### config.mk
export PLATFORM = ihp-sg13g2
export DESIGN_NAME = seq_restoring_divider_flat
export DESIGN_NICKNAME = d
export VERILOG_FILES = /design/src/rtl/seq_restoring_divider_if.sv /design/src/rtl/seq_restoring_divider.sv /design/src/flat_wrapper.sv
export SDC_FILE = /design/constraint.sdc
export NUM_CORES = 1
export LEC_CHECK = 0
export BUFFER_PORTS_ARGS = -buffer_cell sg13g2_buf_2
export CAP_MARGIN = 25
export CORE_MARGIN = 20
export CORE_UTILIZATION = 49
export CTS_CLUSTER_DIAMETER = 80
export DETAILED_ROUTE_END_ITERATION = 8
export GPL_TIMING_DRIVEN = 0
export HOLD_SLACK_MARGIN = 0.1
export PLACE_DENSITY = 0.72
export SLEW_MARGIN = 40
export SYNTH_ARGS = -nofsm -noshare
export SYNTH_HDL_FRONTEND = slang
export SYNTH_HIERARCHICAL = 1
export SYNTH_SLANG_ARGS = --single-unit
### constraint.sdc
create_clock -name clk -period 2 [get_ports clk]
set_input_delay 0.4 -clock clk [delete_from_list [all_inputs] [get_ports clk]]
set_output_delay 0.4 -clock clk [all_outputs]
set_load 0.05 [all_outputs]
### src/rtl/seq_restoring_divider_if.sv
// Handshake and operand/result bundle for the sequential restoring divider.
// The master issues operands and start; the slave returns results and status.
interface seq_restoring_divider_if;
    logic       start;
    logic [7:0] dividend;
    logic [7:0] divisor;
    logic [7:0] quotient;
    logic [7:0] remainder;
    logic       busy;
    logic       done;
    logic       div_by_zero;

    modport master (
        output start, dividend, divisor,
        input  quotient, remainder, busy, done, div_by_zero
    );

    modport slave (
        input  start, dividend, divisor,
        output quotient, remainder, busy, done, div_by_zero
    );
endinterface

### src/rtl/seq_restoring_divider.sv
// Sequential unsigned restoring divider: one quotient bit per clock, with the
// trial subtraction done by an 8-bit ripple-borrow subtractor.

module ripple_subtractor (
    input  logic [7:0] a,
    input  logic [7:0] b,
    output logic [7:0] diff,
    output logic       bout
);
    logic [8:0] borrow;

    assign borrow[0] = 1'b0;

    generate
        for (genvar gi = 0; gi < 8; gi++) begin : g_bit
            assign diff[gi]       = a[gi] ^ b[gi] ^ borrow[gi];
            assign borrow[gi + 1] = (~a[gi] & b[gi]) | (~(a[gi] ^ b[gi]) & borrow[gi]);
        end
    endgenerate

    assign bout = borrow[8];
endmodule

module seq_restoring_divider #(
    parameter int WIDTH = 8,
    parameter int CNT_W = 4
) (
    input  logic                  clk,
    input  logic                  rst,
    seq_restoring_divider_if.slave bus
);
    typedef enum logic [1:0] {IDLE, RUN, DONE} state_t;

    state_t           state_reg;
    state_t           state_next;
    logic [WIDTH-1:0] a_reg;
    logic [WIDTH-1:0] q_reg;
    logic [WIDTH-1:0] m_reg;
    logic [CNT_W-1:0] count_reg;
    logic [WIDTH-1:0] quotient_reg;
    logic [WIDTH-1:0] remainder_reg;
    logic             dbz_reg;

    logic             carry;
    logic [WIDTH-1:0] a_shift;
    logic [WIDTH-1:0] q_shift;
    logic [WIDTH-1:0] diff;
    logic             bout;
    logic             ok;
    logic [WIDTH-1:0] a_next;
    logic [WIDTH-1:0] q_next;
    logic             last_iter;

    // {carry, a_shift, q_shift} = {A, Q} << 1
    assign carry   = a_reg[WIDTH-1];
    assign a_shift = {a_reg[WIDTH-2:0], q_reg[WIDTH-1]};
    assign q_shift = {q_reg[WIDTH-2:0], 1'b0};

    ripple_subtractor u_sub (
        .a    (a_shift),
        .b    (m_reg),
        .diff (diff),
        .bout (bout)
    );

    // A carried-out bit means the partial remainder exceeds any 8-bit divisor.
    assign ok        = carry | ~bout;
    assign a_next    = ok ? diff : a_shift;
    assign q_next    = {q_shift[WIDTH-1:1], ok};
    assign last_iter = (count_reg == CNT_W'(1));

    always_ff @(posedge clk or posedge rst) begin
        if (rst) begin
            state_reg <= IDLE;
        end else begin
            state_reg <= state_next;
        end
    end

    always_comb begin
        state_next = state_reg;
        case (state_reg)
            IDLE: begin
                if (bus.start) begin
                    state_next = (bus.divisor != '0) ? RUN : DONE;
                end
            end
            RUN: begin
                if (last_iter) begin
                    state_next = DONE;
                end
            end
            DONE:    state_next = IDLE;
            default: state_next = IDLE;
        endcase
    end

    always_ff @(posedge clk or posedge rst) begin
        if (rst) begin
            a_reg         <= '0;
            q_reg         <= '0;
            m_reg         <= '0;
            count_reg     <= '0;
            quotient_reg  <= '0;
            remainder_reg <= '0;
            dbz_reg       <= 1'b0;
        end else begin
            case (state_reg)
                IDLE: begin
                    if (bus.start) begin
                        if (bus.divisor != '0) begin
                            m_reg     <= bus.divisor;
                            a_reg     <= '0;
                            q_reg     <= bus.dividend;
                            count_reg <= CNT_W'(WIDTH);
                        end else begin
                            quotient_reg  <= '1;
                            remainder_reg <= bus.dividend;
                            dbz_reg       <= 1'b1;
                        end
                    end
                end
                RUN: begin
                    a_reg     <= a_next;
                    q_reg     <= q_next;
                    count_reg <= count_reg - CNT_W'(1);
                    if (last_iter) begin
                        quotient_reg  <= q_next;
                        remainder_reg <= a_next;
                        dbz_reg       <= 1'b0;
                    end
                end
                default: ;
            endcase
        end
    end

    assign bus.quotient    = quotient_reg;
    assign bus.remainder   = remainder_reg;
    assign bus.div_by_zero = dbz_reg;
    assign bus.busy        = (state_reg == RUN);
    assign bus.done        = (state_reg == DONE);
endmodule
### src/flat_wrapper.sv
// flat-port wrapper written by rule: the top's interface ports become plain ports
module seq_restoring_divider_flat 
#(
    parameter int WIDTH = 8,
    parameter int CNT_W = 4
)
  (clk, rst, bus_start, bus_dividend, bus_divisor, bus_quotient, bus_remainder, bus_busy, bus_done, bus_div_by_zero);
  seq_restoring_divider_if bus_i ();
  input  logic clk;
  input  logic rst;
  input wire logic [$bits(bus_i.start)-1:0] bus_start;
  input wire logic [$bits(bus_i.dividend)-1:0] bus_dividend;
  input wire logic [$bits(bus_i.divisor)-1:0] bus_divisor;
  output wire logic [$bits(bus_i.quotient)-1:0] bus_quotient;
  output wire logic [$bits(bus_i.remainder)-1:0] bus_remainder;
  output wire logic [$bits(bus_i.busy)-1:0] bus_busy;
  output wire logic [$bits(bus_i.done)-1:0] bus_done;
  output wire logic [$bits(bus_i.div_by_zero)-1:0] bus_div_by_zero;
  assign bus_i.start = bus_start;
  assign bus_i.dividend = bus_dividend;
  assign bus_i.divisor = bus_divisor;
  assign bus_quotient = bus_i.quotient;
  assign bus_remainder = bus_i.remainder;
  assign bus_busy = bus_i.busy;
  assign bus_done = bus_i.done;
  assign bus_div_by_zero = bus_i.div_by_zero;
  seq_restoring_divider #(.WIDTH(WIDTH), .CNT_W(CNT_W)) u_core (.clk(clk), .rst(rst), .bus(bus_i));
endmodule
### After elaboration in Yosys (flattened, before gate mapping)

Cells that the tools add are included.
Widths: inputs -> output; s select.

* register bits after elaboration: 47
* input port bits: 19
* output and inout port bits: 19
* word-level logic and storage cells: 103

* $add $sub $neg: 1
* equal/unequal tests: 7
* multiplexer cells: 26
* bitwise operators: 54
* reductions and logical operators: 7

Operator list (number)
* $mux 8: 11
* $pmux 8 s2: 4
* $not 1->1: 16
* $and 1x1->1: 15
* $xor 1x1->1: 15
* $mux 4: 2
* $or 1x1->1: 8
* $pmux 4 s2: 1
* $reduce_bool 8->1: 1
* $mux 2: 3
* $reduce_and 3->1: 2
* $eq 4x1->1 const B: 1
* $ne 2x1->1 const B: 2
* $ne 2x2->1 const B: 2
* $pmux 2 s2: 1
* $reduce_and 4->1: 1
* $sub 4x1->4 const B: 1
* $mux 1: 3
* $eq 2x1->1 const B: 1
* $eq 2x2->1 const B: 1
* $logic_not 2->1: 1
* $pmux 1 s2: 1
* $reduce_and 2->1: 1
* $reduce_bool 2->1: 1

### Depth between registers and ports, before layout

Gate-level depths: netlist (run 1).

* depth in word-level cells: 21
* depth in mapped cells: 11
* gate-level depth less buffers: 11

### By module

The synthesis (run 1) kept the hierarchy.

Modules (own cells, without submodules)
* seq_restoring_divider: times used 1, cells each 210, area each 4075.1 um^2, sequential area each 2302.5 um^2
* ripple_subtractor: times used 1, cells each 54, area each 580.6 um^2, sequential area each 0.0 um^2

### Least setup slack after synthesis (run 1)

Ideal clock, no wire load.

* kind: reg-to-reg
* start point: register u_core.m_reg[0]
* end point: register u_core.remainder_reg[3] (netlist: u_core/bus.remainder[3])
* setup time: 0.123 ns
* arrival time: 1.778 ns
* required time: 1.877 ns
* slack: 0.099 ns
* stages on the path, launching flop included: 12
* buffers on the path: 0
* clock period less this slack: 1.901 ns
* cells stage by stage: dfrbpq_1 nor2b_2 a221oi_1 o21ai_1 a221oi_1 nand3b_1 a21o_1 o21ai_1 nor2b_1 mux2_1 mux2_1 mux2_1

* cells in the longest elaborated chain, start to end: 20
* elaborated cells between the ends (all ways): 21
* classes of those cells: 3 x mux; 18 x bitwise

Ends and longest elaborated chain
* from (decl): line seq_restoring_divider.sv:38 `logic [WIDTH-1:0] m_reg;`
* from (signal assigned): line seq_restoring_divider.sv:112 `m_reg <= bus.divisor;`
* $and 1x1->1 (2 in a row): line seq_restoring_divider.sv:17 `assign borrow[gi + 1] = (~a[gi] & b[gi]) | (~(a[gi] ^ b[gi]) & borrow[gi]);`
* $or 1x1->1: line seq_restoring_divider.sv:17
* $and 1x1->1: line seq_restoring_divider.sv:17
* $or 1x1->1: line seq_restoring_divider.sv:17
* $and 1x1->1: line seq_restoring_divider.sv:17
* $or 1x1->1: line seq_restoring_divider.sv:17
* $and 1x1->1: line seq_restoring_divider.sv:17
* $or 1x1->1: line seq_restoring_divider.sv:17
* [4 not listed]
* $and 1x1->1: line seq_restoring_divider.sv:17
* $or 1x1->1: line seq_restoring_divider.sv:17
* named net u_core.bout: line seq_restoring_divider.sv:48 `logic bout;`
* $not 1->1: line seq_restoring_divider.sv:67 `assign ok = carry | ~bout;`
* $or 1x1->1: line seq_restoring_divider.sv:67
* $mux 8: line seq_restoring_divider.sv:68 `assign a_next = ok ? diff : a_shift;`
* $mux 8: line seq_restoring_divider.sv:127 `if (last_iter) begin`
* $pmux 8 s2: line seq_restoring_divider.sv:108 `case (state_reg)`
* to (signal assigned): line seq_restoring_divider.sv:118 `remainder_reg <= bus.dividend;`
* to (signal assigned): line seq_restoring_divider.sv:129 `remainder_reg <= a_next;`
* to (decl): line seq_restoring_divider.sv:41 `logic [WIDTH-1:0] remainder_reg;`

The timed path passes the listed nets, and every way through them passes these cells. The select of a mux whose other input is x is not followed.
A chain may end at the register's enable or synchronous reset.

### Worst setup path in the final report (run 1)

Ends and elaborated chain as after synthesis.

==> results.md, run 1 <==
- By area, the combinational part of the netlist is dominated by simple AND/OR/NAND/NOR gates.
- The number of synthesized register bits is 47.
- The number of nets in the finished design is about 360.
- After detailed routing, the number of vias per cell comes to 5.98.
- The number of nets with antenna violations after detailed routing is 0.
- The endpoint type of the worst setup path is a register.
- The mean instance size in the synthesized netlist is 17.6 sq um.
- Measured along the y axis, the die boundary spans 137 um.
- The register area share after synthesis is 0.495.
- After synthesis, the netlist uses 32 different library cells.
- The pin count of the biggest net entering global routing is 9.
- TritonCTS built the clock tree.
- The dominant cell by count in the synthesized netlist is sg13g2_dfrbpq_1.
- The maximum VDD drop is 8080 uV.
- The routed wirelength normalized by instance count is 23.8 um.
- The cell area power density is ~910 nW/um^2.
- The number of hold violations in the final report is 0.
- On the final layout, the worst hold slack is around 290 ps.
- The highest fanout seen on the critical path is 5.
- Static timing analysis puts the maximum clock frequency at 525 MHz.
- The final count of negative-setup-slack endpoints is 0.
- The number of buffers inserted during clock tree synthesis is 9.
- The class of the tightest hold or removal check is reg -> reg.
- The die area is between 15,000 and 20,000 sq um.
- The clock net in this run drives a total of 47 sinks.
- The number of hold buffers added after cts is 0.
- The critical path in this run is classified as reg -> reg.
- The slowest stage of the critical path belongs to the cell sg13g2_nor2b_2.
- The most numerous cell on the critical path is sg13g2_mux2_1.
- No sink is reached through more buffers than the 2 on the longest clock path.
- The post-synthesis net count is 283.
- The synthesized-area fraction occupied by ao, oa, aoi and oai cells is 0.0947.
- The sum of routed wire length over all layers is 8.08 mm.
- The initial utilization of the core area, before any placement, comes to 0.508.
- The analysis attributes to net switching a power of 1630 uW.
- Total power for the finished layout comes to 4850 uW.
- The gate count after technology mapping is 264.
- Of the total power, the share spent switching nets is 0.336.
- For this run, the slowest stage of the critical path takes approximately 220 ps.
- 38 I/O pins were placed.
- The synthesized design spends more area on one cell type than any other, namely sg13g2_dfrbpq_1.
- At the worst endpoint, the required time is between 2000 and 2500 ps.
- The share of post-route cells with drive strength above 1 is 0.198.
- The startpoint kind of the worst setup timing path is a register.
- In this run the static leakage power is 0.264 uW.
- The number of remaining DRC errors is 0.
- After synthesis, the most frequently instantiated cells are 47 x sg13g2_dfrbpq_1, 36 x sg13g2_mux2_1, 23 x sg13g2_inv_1.
- The share of total power dissipated in sequential elements is 0.439.
- The number of antenna violations at the first check in global routing is 0.
- The data arrival time at the worst-slack endpoint is around 2000 ps.
- The flow ran to the end, and the final reports show no timing, DRC or antenna violations.
- The total routing usage reported by global routing is 0.0592.
- The max-capacitance violation count is 0.
- The final weighted congestion in routability-driven placement is 0.533.
- 0 antenna diodes ended up in the layout.
- The horizontal extent of the die is roughly 140 um.
- After global routing the overflow that remains totals 0.
- The clock period minus worst slack is 1910 ps.
- The floorplan has 25 rows.
- After legalization and detailed placement, the total HPWL measured 6.33 mm.
- Of the total synthesized cell area, the portion taken by XOR and XNOR cells is 0.0436.
- The number of max-fanout violations in the final report is 0.
- The H-tree was split into 3 levels.
- The clock root buffer master is sg13g2_buf_4.
- The clock arrives with 10.7 ps of skew.
- The clock-pin slew on the worst setup and hold paths is 50 ps.
- The first global-routing pass estimated 12.7 mm of wire.
- The count of input and output buffers is 37.
- The core region is between 9000 and 10,000 sq um.
- The first detailed-routing pass ran for 4 iterations.
- Among all flip-flop cells after synthesis, the most frequent one is sg13g2_dfrbpq_1.
- Internal power comes to 3220 uW.
- For this block, the via count after detailed routing is 2,027.
- For the final routed database, the setup TNS stands at 0 ps.
- The standard cell area after detailed placement is 5110 sq um.
- The insertion delay of the later-clocked pin in the worst-skew pair is 230 ps.
- The transition time at the pin with the least slew margin is approximately 250 ps.
- The portion of total power attributed to combinational logic is 0.485.
- The number of max-slew violations in the final report is 0.
- The area growth from synthesis to layout is 15.0%.
- The count of synthesis-stage warnings from yosys is 5.
- The portion of total power attributed to the clock network is 0.076.
- The synthesized-area fraction occupied by and/or/nand/nor cells is 0.169.
- The multiplexer fraction of the synthesized cell area is 0.140.
- The design area is between 5000 and 6000 sq um.
- The share of synthesized area in the top cell type comes to 0.495.
- Of the available clock period, the critical path in the final layout requires 0.953.
- Traced cell by cell, the critical path runs through nor2b_2, a221oi_1, o21ai_1, a221oi_1, nand3b_1, a21o_1, o21ai_1, nor2b_2, mux2_1, mux2_1, mux2_1.
- The netlist area before placement is 4660 sq um.
- In this run, the number of DRC markers left after iteration 0 of detailed routing was 101.
- The flow inserted 0 tap cells.
- In this run the tightest slew margin relative to its limit is 0.902.
- The via count of the first global-routing pass is 2,031.
- By area the synthesized netlist is led by sg13g2_dfrbpq_1 49%, sg13g2_mux2_1 14%, sg13g2_nand3_1 4.1%.
final cells by class:
class | instances | area [sq um]
timing repair buffer | 65 | 548
sequential | 47 | 2310
buffer | 10 | 125
clock inverter | 1 | 5.44
clock buffer | 9 | 131
inverter | 24 | 143
multi-input combinational | 183 | 2090
fill | 514 | 3810
worst max-delay path, delay by kind of cell (launching register included):
kind | cells | cell delay [ps]
flip-flops | 1 | 200
AO/OA/AOI/OAI | 5 | 630
multiplexers | 3 | 460
AND/OR/NAND/NOR | 3 | 510
final timing paths:
| path | start | endpoint | slack (ps) | cells after the start |
|---|---|---|---|---|
| setup / recovery | u_core/m_reg[0]$_DFFE_PP0P_ | u_core/bus.remainder[3]$_DFFE_PP0P_ | 90 | 11 |
| hold / removal | u_core/bus.quotient[2]$_DFFE_PP0P_ | u_core/bus.quotient[2]$_DFFE_PP0P_ | 290 | 2 |
| setup reg to reg | u_core/m_reg[0]$_DFFE_PP0P_ | u_core/bus.remainder[3]$_DFFE_PP0P_ | 90 | 11 |
| hold reg to reg | u_core/bus.quotient[2]$_DFFE_PP0P_ | u_core/bus.quotient[2]$_DFFE_PP0P_ | 290 | 2 |
| max in group asynchronous | rst | u_core/bus.quotient[6]$_DFFE_PP0P_ | 960 | 5 |
| min in group asynchronous | rst | u_core/q_reg[4]$_DFFE_PP0P_ | 500 | 3 |
power by group through the flow:
stage | Clock, uW | Sequential, uW | Combinational [uW]
after detailed placement | 0 | 2140 | 2230
after global routing | 405 | 2180 | 2550
after floorplan | 0 | 2320 | 1540
after CTS | 377 | 2130 | 2300
final | 366 | 2130 | 2350
after global placement | 0 | 2140 | 2150
repair_timing:
action | CTS | global route
setup buffers | 7 | 5
pin swaps | 2 | 4
endpoints found under the setup margin | 14 | 9
gates resized for setup | 1 | 5
cell families (layout without fill, tap and decap cells):
| logic type | count (synthesis) | after routing |
|---|---|---|
| simple gates | 88 | 88 |
| flops | 47 | 47 |
| compound gates | 45 | 45 |
| mux | 36 | 36 |
| buf+inv | 34 | 109 |
| xor+xnor | 14 | 14 |
layer usage:
layer   global-route usage  vias to the layer above  wire (um)
Metal1                   -                     1087          -
Metal2               0.138                      893       3880
Metal3               0.103                       45       4010
Metal4                   0                        2        177
Metal5                   0                        -         14
through the flow:
| stage | utilization | std cells | worst slack, ps |
|---|---|---|---|
| 6_report | 0.584 | 339 | 94.4 |
| 5_1_grt | 0.584 | 339 | -7.34 |
| 4_1_cts | 0.579 | 334 | 19.7 |
| 3_5_place_dp | 0.557 | 317 | -204 |
| 3_3_place_gp | 0.545 | 301 | -157 |
| 2_1_floorplan | - | 264 | 99.1 |
placed cells by master, fill, tap and decap left out, drive strengths merged:
cell    Yosys  final
buf        10     84
and3        1      1
xor2        4      4
a21o        3      3
nor4        1      1
a21oi      17     17
or4         3      3
a221oi      2      2
nand2      19     19
dfrbpq     47     47
a22oi       3      3
nor3        2      2
mux2       36     36
nand3b      3      3
xnor2      10     10
o21ai      20     20
nand3      21     21
or2         3      3
nand2b     10     10
nor2b      10     10
nor2       15     15
inv        24     25
No activity file was read; power rests on OpenSTA's default activity.
==> run 2, diff against run 1 <==
PLACE_DENSITY = 0.69   (was 0.72)
clock period = 2.2 ns   (was 2 ns; I/O delays follow)
==> results.md, run 2 (synthesis gave the netlist of run 1 again) <==
- The die area is 18,900 sq um (unchanged).
- The setup slack of the worst register-to-register path is 160 ps (was 90 ps).
- The detailed placement HPWL is 6.51 mm (was 6.33 mm).
- The horizontal extent of the die is 137 um (unchanged).
- Run status: finished, final reports clean (unchanged).
- The transition time at the pin with the least slew margin is 243 ps (was 245 ps).
- The gate family responsible for the most delay along the worst path is compound AO/OA/AOI/OAI gates (unchanged).
- The number of antenna violations at the first check in global routing came to 0 (unchanged).
- The portion of total power attributed to combinational logic is 0.476 (was 0.485).
- The sum of routed wire length over all layers is 8.11 mm (was 8.08 mm).
- The number of cells traversed by the worst register-to-register path is 11 (unchanged).
- The highest fanout seen on the critical path came to 5 (unchanged).
- The timing-limited maximum frequency came to 490 MHz (was 525 MHz).
- The startpoint of the tightest hold check path is u_core/bus.quotient[7]$_DFFE_PP0P_ (was u_core/bus.quotient[2]$_DFFE_PP0P_).
- The final-layout setup total negative slack is 0 ps (unchanged).
- The total via count in the routed design is 1,953 (was 2,027).
- The first-iteration detailed-routing DRC count is 91 (was 101).
- The clock-pin slew on the worst setup and hold paths is 50 ps (about the same).
- The setup slack after placement is -32.1 ps (was -204 ps).
- The clock period minus worst slack is 2040 ps (was 1910 ps).
- Commonest cells after routing, fill and taps aside: 47 x sg13g2_dfrbpq_1, 41 x sg13g2_buf_2, 36 x sg13g2_mux2_1, 24 x sg13g2_inv_1 (was 44 x sg13g2_dfrbpq_1, 41 x sg13g2_buf_2, 36 x sg13g2_mux2_1, 29 x sg13g2_buf_1, 24 x sg13g2_inv_1).
- The number of buffers inserted during clock tree synthesis is 9 (unchanged).
- The startpoint of the worst-slack reg-to-reg timing path is u_core/m_reg[0]$_DFFE_PP0P_ (unchanged).
- The instance count along the most critical hold path is 2 (unchanged).
- The internal power consumption came to 2860 uW (was 3220 uW).
- The maximum cell stage delay along the critical path is 250 ps (was 220 ps).
- The destination of the worst hold path is u_core/bus.quotient[7]$_DFFE_PP0P_ (was u_core/bus.quotient[2]$_DFFE_PP0P_).
- The area of the core region is 9160 sq um (unchanged).
- The total routing usage reported by global routing is 0.0612 (was 0.0592).
- The pin count of the biggest net entering global routing was 9 (unchanged).
- The number of max-slew violations in the final report was 0 (unchanged).
- The number of antenna repair diodes was 0 (unchanged).
- The slowest library cell on the worst path is sg13g2_nand2b_1 (was sg13g2_nor2b_2).
- The number of hold violations in the final report is 0 (unchanged).
- The share of the cycle needed by the critical path after routing came to 0.927 (was 0.953).
- The final count of negative-setup-slack endpoints is 0 (unchanged).
- The share of post-route cells with drive strength above 1 is 0.188 (was 0.198).
- The number of buffers on the longest clock path came to 2 (unchanged).
- The remaining global-route overflow is 0 (unchanged).
- The count of input and output buffers came to 37 (unchanged).
- The die outline height is 137 um (unchanged).
- The capture point of the worst reg-to-reg path is u_core/bus.remainder[0]$_DFFE_PP0P_ (was u_core/bus.remainder[3]$_DFFE_PP0P_).
- The via count of the first global-routing pass is 2,009 (was 2,031).
- The number of sinks on the clock net was 47 (unchanged).
- The leakage dissipation is 0.269 uW (was 0.264 uW).
- The final weighted congestion in routability-driven placement is 0.516 (was 0.533).
- The cell area power density came to 819 nW/um^2 (was 906 nW/um^2).
- The length of routed Metal3 wiring came to 3.95 mm (was 4.01 mm).
- The growth of design area from synthesis to finish came to 13.2% (was 15.0%).
- The part of the power in registers came to 0.448 (was 0.439).
- The clock root buffer master was sg13g2_buf_4 (unchanged).
- The number of nets with antenna violations after detailed routing is 0 (unchanged).
- The number of buffers and inverters on the critical path came to 0 (unchanged).
- The routed wire length on Metal4 is 127 um (was 177 um).
- The class of the tightest hold or removal check is reg -> reg (unchanged).
- The data arrival time at the worst-slack endpoint came to 2150 ps (was 2020 ps).
- The standard-cell row count is 25 (unchanged).
- The max-capacitance violation count is 0 (unchanged).
- The final clock skew is 8.98 ps (was 10.7 ps).
- The data required time of the critical path is 2310 ps (was 2110 ps).
- Critical-path cell list: nor2b_2, a221oi_1, o21ai_1, a221oi_1, nand3b_1, a21o_1, o21ai_1, nand2b_1, mux2_1, mux2_1, mux2_1 (was nor2b_2, a221oi_1, o21ai_1, a221oi_1, nand3b_1, a21o_1, o21ai_1, nor2b_2, mux2_1, mux2_1, mux2_1).
- The number of max-fanout violations in the final report is 0 (unchanged).
- The starting utilization of the core area is 0.508 (unchanged).
- The number of well taps is 0 (unchanged).
- The wire length on Metal2 was 4.03 mm (was 3.88 mm).
- The TritonCTS clock tree is done (unchanged).
- The power dissipated by switching net loads is 1460 uW (was 1630 uW).
- The startpoint kind of the worst setup timing path is a register (unchanged).
- The number of remaining DRC errors is 0 (unchanged).
- The via count normalized by instance count came to 5.92 (was 5.98).
- The portion of total power attributed to the clock network is 0.076 (about the same).
- The global-route wire length before repair is 13.0 mm (was 12.7 mm).
- The routed wirelength normalized by instance count came to 24.6 um (was 23.8 um).
- Setup repair after global routing left no endpoint under its margin.
- The power consumption was 4320 uW (was 4850 uW).
- The number of top-level pins was 38 (unchanged).
- The number of nets in the finished design is 350 (was 359).
- The detailed-router iteration count before antenna repair was 4 (unchanged).
- The worst max-slew margin expressed relative to the limit is 0.903 (was 0.902).
- The type of the worst setup path was reg -> reg (unchanged).
- The final worst setup slack is 161 ps (was 94.4 ps).
- The insertion delay of the later-clocked pin in the worst-skew pair came to 230 ps (about the same).
- The endpoint type of the worst setup path was a register (unchanged).
- The commonest non-fill, non-tap cell in the layout is sg13g2_dfrbpq_1 (unchanged).
- The maximum level of the CTS H-tree is 3 (unchanged).
- The number of hold buffers added after cts was 0 (unchanged).
- The switching share of power is 0.338 (was 0.336).
- The maximum VDD drop is 4560 uV (was 8080 uV).
- The most numerous cell on the critical path is sg13g2_mux2_1 (unchanged).
[run 2: power groups by stage]
stage	logic [uW]	registers [uW]	clock network, uW
final	2050	1930	329
after CTS	2050	1940	340
after detailed placement	2040	1950	0
after global placement	1960	1950	0
after floorplan	1400	2110	0
after global routing	2260	1980	370
[run 2: cell type report]
cell class | instances | area, sq um
clock buffer | 9 | 131
clock inverter | 1 | 5.44
fill | 516 | 3890
buffer | 10 | 125
sequential | 47 | 2300
inverter | 24 | 143
timing repair buffer | 56 | 475
multi-input combinational | 183 | 2090
[run 2: timing repair]
item | 4_1_cts | 5_1_grt
endpoints found under the setup margin | 3 | 12
pin swaps | 0 | 2
gates resized for setup | 1 | 0
setup buffers | 0 | 3
[run 2: stage by stage]
stage,utilization,std cells,cell area [sq um],hold WS (ps)
final,0.575,330,5270,286
after global routing,0.575,330,5270,297
after CTS,0.573,327,5250,290
after detailed placement,0.557,317,5110,277
after global placement,0.545,301,4990,275
after floorplan,-,264,4660,280
[run 2: worst max path at each step]
stage,from,to,cells after the start
final,u_core/m_reg[0]$_DFFE_PP0P_,u_core/bus.remainder[0]$_DFFE_PP0P_,11
after global routing,u_core/m_reg[0]$_DFFE_PP0P_,u_core/bus.remainder[0]$_DFFE_PP0P_,11
after CTS,u_core/m_reg[0]$_DFFE_PP0P_,u_core/bus.remainder[0]$_DFFE_PP0P_,11
after detailed placement,u_core/m_reg[0]$_DFFE_PP0P_,u_core/bus.remainder[3]$_DFFE_PP0P_,11
after global placement,u_core/m_reg[0]$_DFFE_PP0P_,u_core/bus.remainder[2]$_DFFE_PP0P_,11
after floorplan,u_core/m_reg[0]$_DFFE_PP0P_,u_core/bus.remainder[3]$_DFFE_PP0P_,11
[run 2: worst reg2reg max path: stages, from the launching register on]
cell and delay (ps):
sg13g2_dfrbpq_1 210, sg13g2_nor2b_2 150, sg13g2_a221oi_1 120, sg13g2_o21ai_1 210, sg13g2_a221oi_1 120, sg13g2_nand3b_1 200, sg13g2_a21o_1 160, sg13g2_o21ai_1 70
sg13g2_nand2b_1 250, sg13g2_mux2_1 210, sg13g2_mux2_1 130, sg13g2_mux2_1 110
[run 2: metal layers]
| layer | GRT usage | share of wire |
|---|---|---|
| Metal5 | 0 | 0 |
| Metal4 | 0 | 0.016 |
| Metal3 | 0.106 | 0.49 |
| Metal2 | 0.143 | 0.50 |
==> run 3, diff against run 2 <==
clock period = 2.48 ns   (was 2.2 ns; I/O delays follow)
==> results.md, run 3 (synthesis gave the netlist of run 1 again) <==
- Run status: finished, final reports clean (unchanged).
- The total instance count after detailed placement came to 317 (unchanged).
- The number of hold buffers added after cts is 0 (unchanged).
- The timing-limited maximum frequency is 444 MHz (was 490 MHz).
- The transition time at the pin with the least slew margin is 351 ps (was 243 ps).
- The endpoint type of the worst setup path was a register (unchanged).
- The most numerous cell on the critical path is sg13g2_mux2_1 (unchanged).
- The worst max-slew margin expressed relative to the limit came to 0.860 (was 0.903).
- The die outline height is 137 um (unchanged).
- The insertion delay of the later-clocked pin in the worst-skew pair is 230 ps (about the same).
- The die area was 18,900 sq um (unchanged).
- The final instance count without filler cells is 327 (was 330).
- The first-iteration detailed-routing DRC count was 93 (was 91).
- The startpoint kind of the worst setup timing path is a register (unchanged).
- Setup repair after global routing missed its margin: false (unchanged).
- The number of antenna violations at the first check in global routing is 0 (unchanged).
- The number of buffers inserted during clock tree synthesis was 9 (unchanged).
- The routed wirelength normalized by instance count was 24.8 um (was 24.6 um).
- The number of max-fanout violations in the final report came to 0 (unchanged).
- The max-capacitance violation count is 0 (unchanged).
- The number of well taps is 0 (unchanged).
- The share of the cycle needed by the critical path after routing is 0.907 (was 0.927).
- The length of routed Metal3 wiring was 3.95 mm (about the same).
- The sum of routed wire length over all layers was 8.10 mm (was 8.11 mm).
- The number of remaining DRC errors is 0 (unchanged).
- The detailed placement HPWL came to 6.51 mm (unchanged).
- The TritonCTS clock tree is done (unchanged).
- The maximum VDD drop was 3920 uV (was 4560 uV).
- The number of buffers added for setup after CTS came to 0 (unchanged).
- The clock period minus worst slack is 2250 ps (was 2040 ps).
- The horizontal extent of the die came to 137 um (unchanged).
- The total via count in the routed design is 1,950 (was 1,953).
- The data required time of the critical path is 2590 ps (was 2310 ps).
- The maximum cell stage delay along the critical path is 310 ps (was 250 ps).
- The total of cells resized after clock tree synthesis is 0 (was 1).
- The standard-cell row count came to 25 (unchanged).
- The number of max-slew violations in the final report is 0 (unchanged).
- The area of the core region is 9160 sq um (unchanged).
- The final weighted congestion in routability-driven placement was 0.516 (unchanged).
- The power consumption is 3810 uW (was 4320 uW).
- The global-route wire length before repair is 13.0 mm (unchanged).
- Commonest cells after routing, fill and taps aside: 47 x sg13g2_dfrbpq_1, 40 x sg13g2_buf_2, 36 x sg13g2_mux2_1, 24 x sg13g2_inv_1, 21 x sg13g2_nand3_1 (was 47 x sg13g2_dfrbpq_1, 41 x sg13g2_buf_2, 36 x sg13g2_mux2_1, 24 x sg13g2_inv_1).
- The wire length on Metal2 is 4.00 mm (was 4.03 mm).
- The slowest library cell on the worst path is sg13g2_nor2b_1 (was sg13g2_nand2b_1).
- Critical-path cell list: nor2b_2, a221oi_1, o21ai_1, a221oi_1, nand3b_1, a21o_1, o21ai_1, nor2b_1, mux2_1, mux2_1, mux2_1 (was nor2b_2, a221oi_1, o21ai_1, a221oi_1, nand3b_1, a21o_1, o21ai_1, nand2b_1, mux2_1, mux2_1, mux2_1).
- The final-layout setup total negative slack is 0 ps (unchanged).
- The via count normalized by instance count is 5.96 (was 5.92).
- The pin count of the biggest net entering global routing is 9 (unchanged).
- The number of top-level pins is 38 (unchanged).
- The clock-pin slew on the worst setup and hold paths is 50 ps (about the same).
- The number of sinks on the clock net is 47 (unchanged).
- The share of post-route cells with drive strength above 1 was 0.183 (was 0.188).
- The starting utilization of the core area is 0.508 (unchanged).
- The data arrival time at the worst-slack endpoint was 2360 ps (was 2150 ps).
- The detailed-router iteration count before antenna repair is 4 (unchanged).
- The number of nets with antenna violations after detailed routing is 0 (unchanged).
- The maximum level of the CTS H-tree is 3 (unchanged).
- The number of antenna repair diodes is 0 (unchanged).
- The remaining global-route overflow is 0 (unchanged).
- The via count of the first global-routing pass came to 2,009 (unchanged).
- The number of nets in the finished design is 347 (was 350).
- The type of the worst setup path is reg -> reg (unchanged).
- The final count of negative-setup-slack endpoints is 0 (unchanged).
- The number of buffers on the longest clock path is 2 (unchanged).
- The final clock skew was 9.38 ps (was 8.98 ps).
- The clock root buffer master is sg13g2_buf_4 (unchanged).
- The core utilization of the finished layout was 0.572 (was 0.575).
- The leakage dissipation is 0.270 uW (was 0.269 uW).
- The commonest non-fill, non-tap cell in the layout is sg13g2_dfrbpq_1 (unchanged).
- The routed wire length on Metal4 is 144 um (was 127 um).
- The number of hold violations in the final report is 0 (unchanged).
- The highest fanout seen on the critical path is 5 (unchanged).
- The count of input and output buffers is 37 (unchanged).
- The growth of design area from synthesis to finish came to 12.6% (was 13.2%).
- The class of the tightest hold or removal check was reg -> reg (unchanged).
- The total routing usage reported by global routing is 0.0612 (unchanged).
- The cell area power density came to 727 nW/um^2 (was 819 nW/um^2).
[run 3: cell count changes in the layout (fill, tap and decap cells not counted), sizes merged]
cell,delta
buf,-3
[run 3: cell type report]
class | instances | area (sq um)
buffer | 10 | 125
clock inverter | 1 | 5.44
timing repair buffer | 53 | 452
clock buffer | 9 | 131
inverter | 24 | 143
multi-input combinational | 183 | 2080
sequential | 47 | 2300
fill | 517 | 3920
[run 3: path summary, 6_finish.rpt]
check / startpoint / end / slack, ps / cells after the start
worst max-delay path: u_core/m_reg[0]$_DFFE_PP0P_ / u_core/bus.remainder[3]$_DFFE_PP0P_ / 230 / 11
worst min-delay path: u_core/bus.quotient[7]$_DFFE_PP0P_ / u_core/bus.quotient[7]$_DFFE_PP0P_ / 290 / 2
worst max register to register: u_core/m_reg[0]$_DFFE_PP0P_ / u_core/bus.remainder[3]$_DFFE_PP0P_ / 230 / 11
worst min register to register: u_core/bus.quotient[7]$_DFFE_PP0P_ / u_core/bus.quotient[7]$_DFFE_PP0P_ / 290 / 2
max in group asynchronous: rst / u_core/bus.quotient[6]$_DFFE_PP0P_ / 1310 / 5
min in group asynchronous: rst / u_core/q_reg[4]$_DFFE_PP0P_ / 610 / 3
[run 3: layer usage]
metal,vias up,global-route usage,part of all wire
Metal4,4,0,0.018
Metal3,31,0.106,0.49
Metal5,-,0,0.00074
Metal2,855,0.143,0.49
Metal1,1060,-,-
[run 3: report_power, final]
| group | internal [uW] | switching, uW | total [uW] |
|---|---|---|---|
| Sequential | 1520 | 191 | 1710 |
| Combinational | 859 | 944 | 1800 |
| Clock | 135 | 158 | 292 |
| Total | 2520 | 1290 | 3810 |
[run 3: through the flow]
stage,area [sq um],worst slack (ps),hold WS (ps)
after floorplan,4660,579,280
after global placement,4990,321,275
after detailed placement,5110,248,277
after CTS,5240,232,290
after global routing,5240,52.6,297
final,5240,230,286
[run 3: critical path: cells and delay by family (launching register included)]
family           cells  cell delay (ps)
AND/OR/NAND/NOR      3              640
flip-flops           1              210
multiplexers         3              470
AO/OA/AOI/OAI        5              820
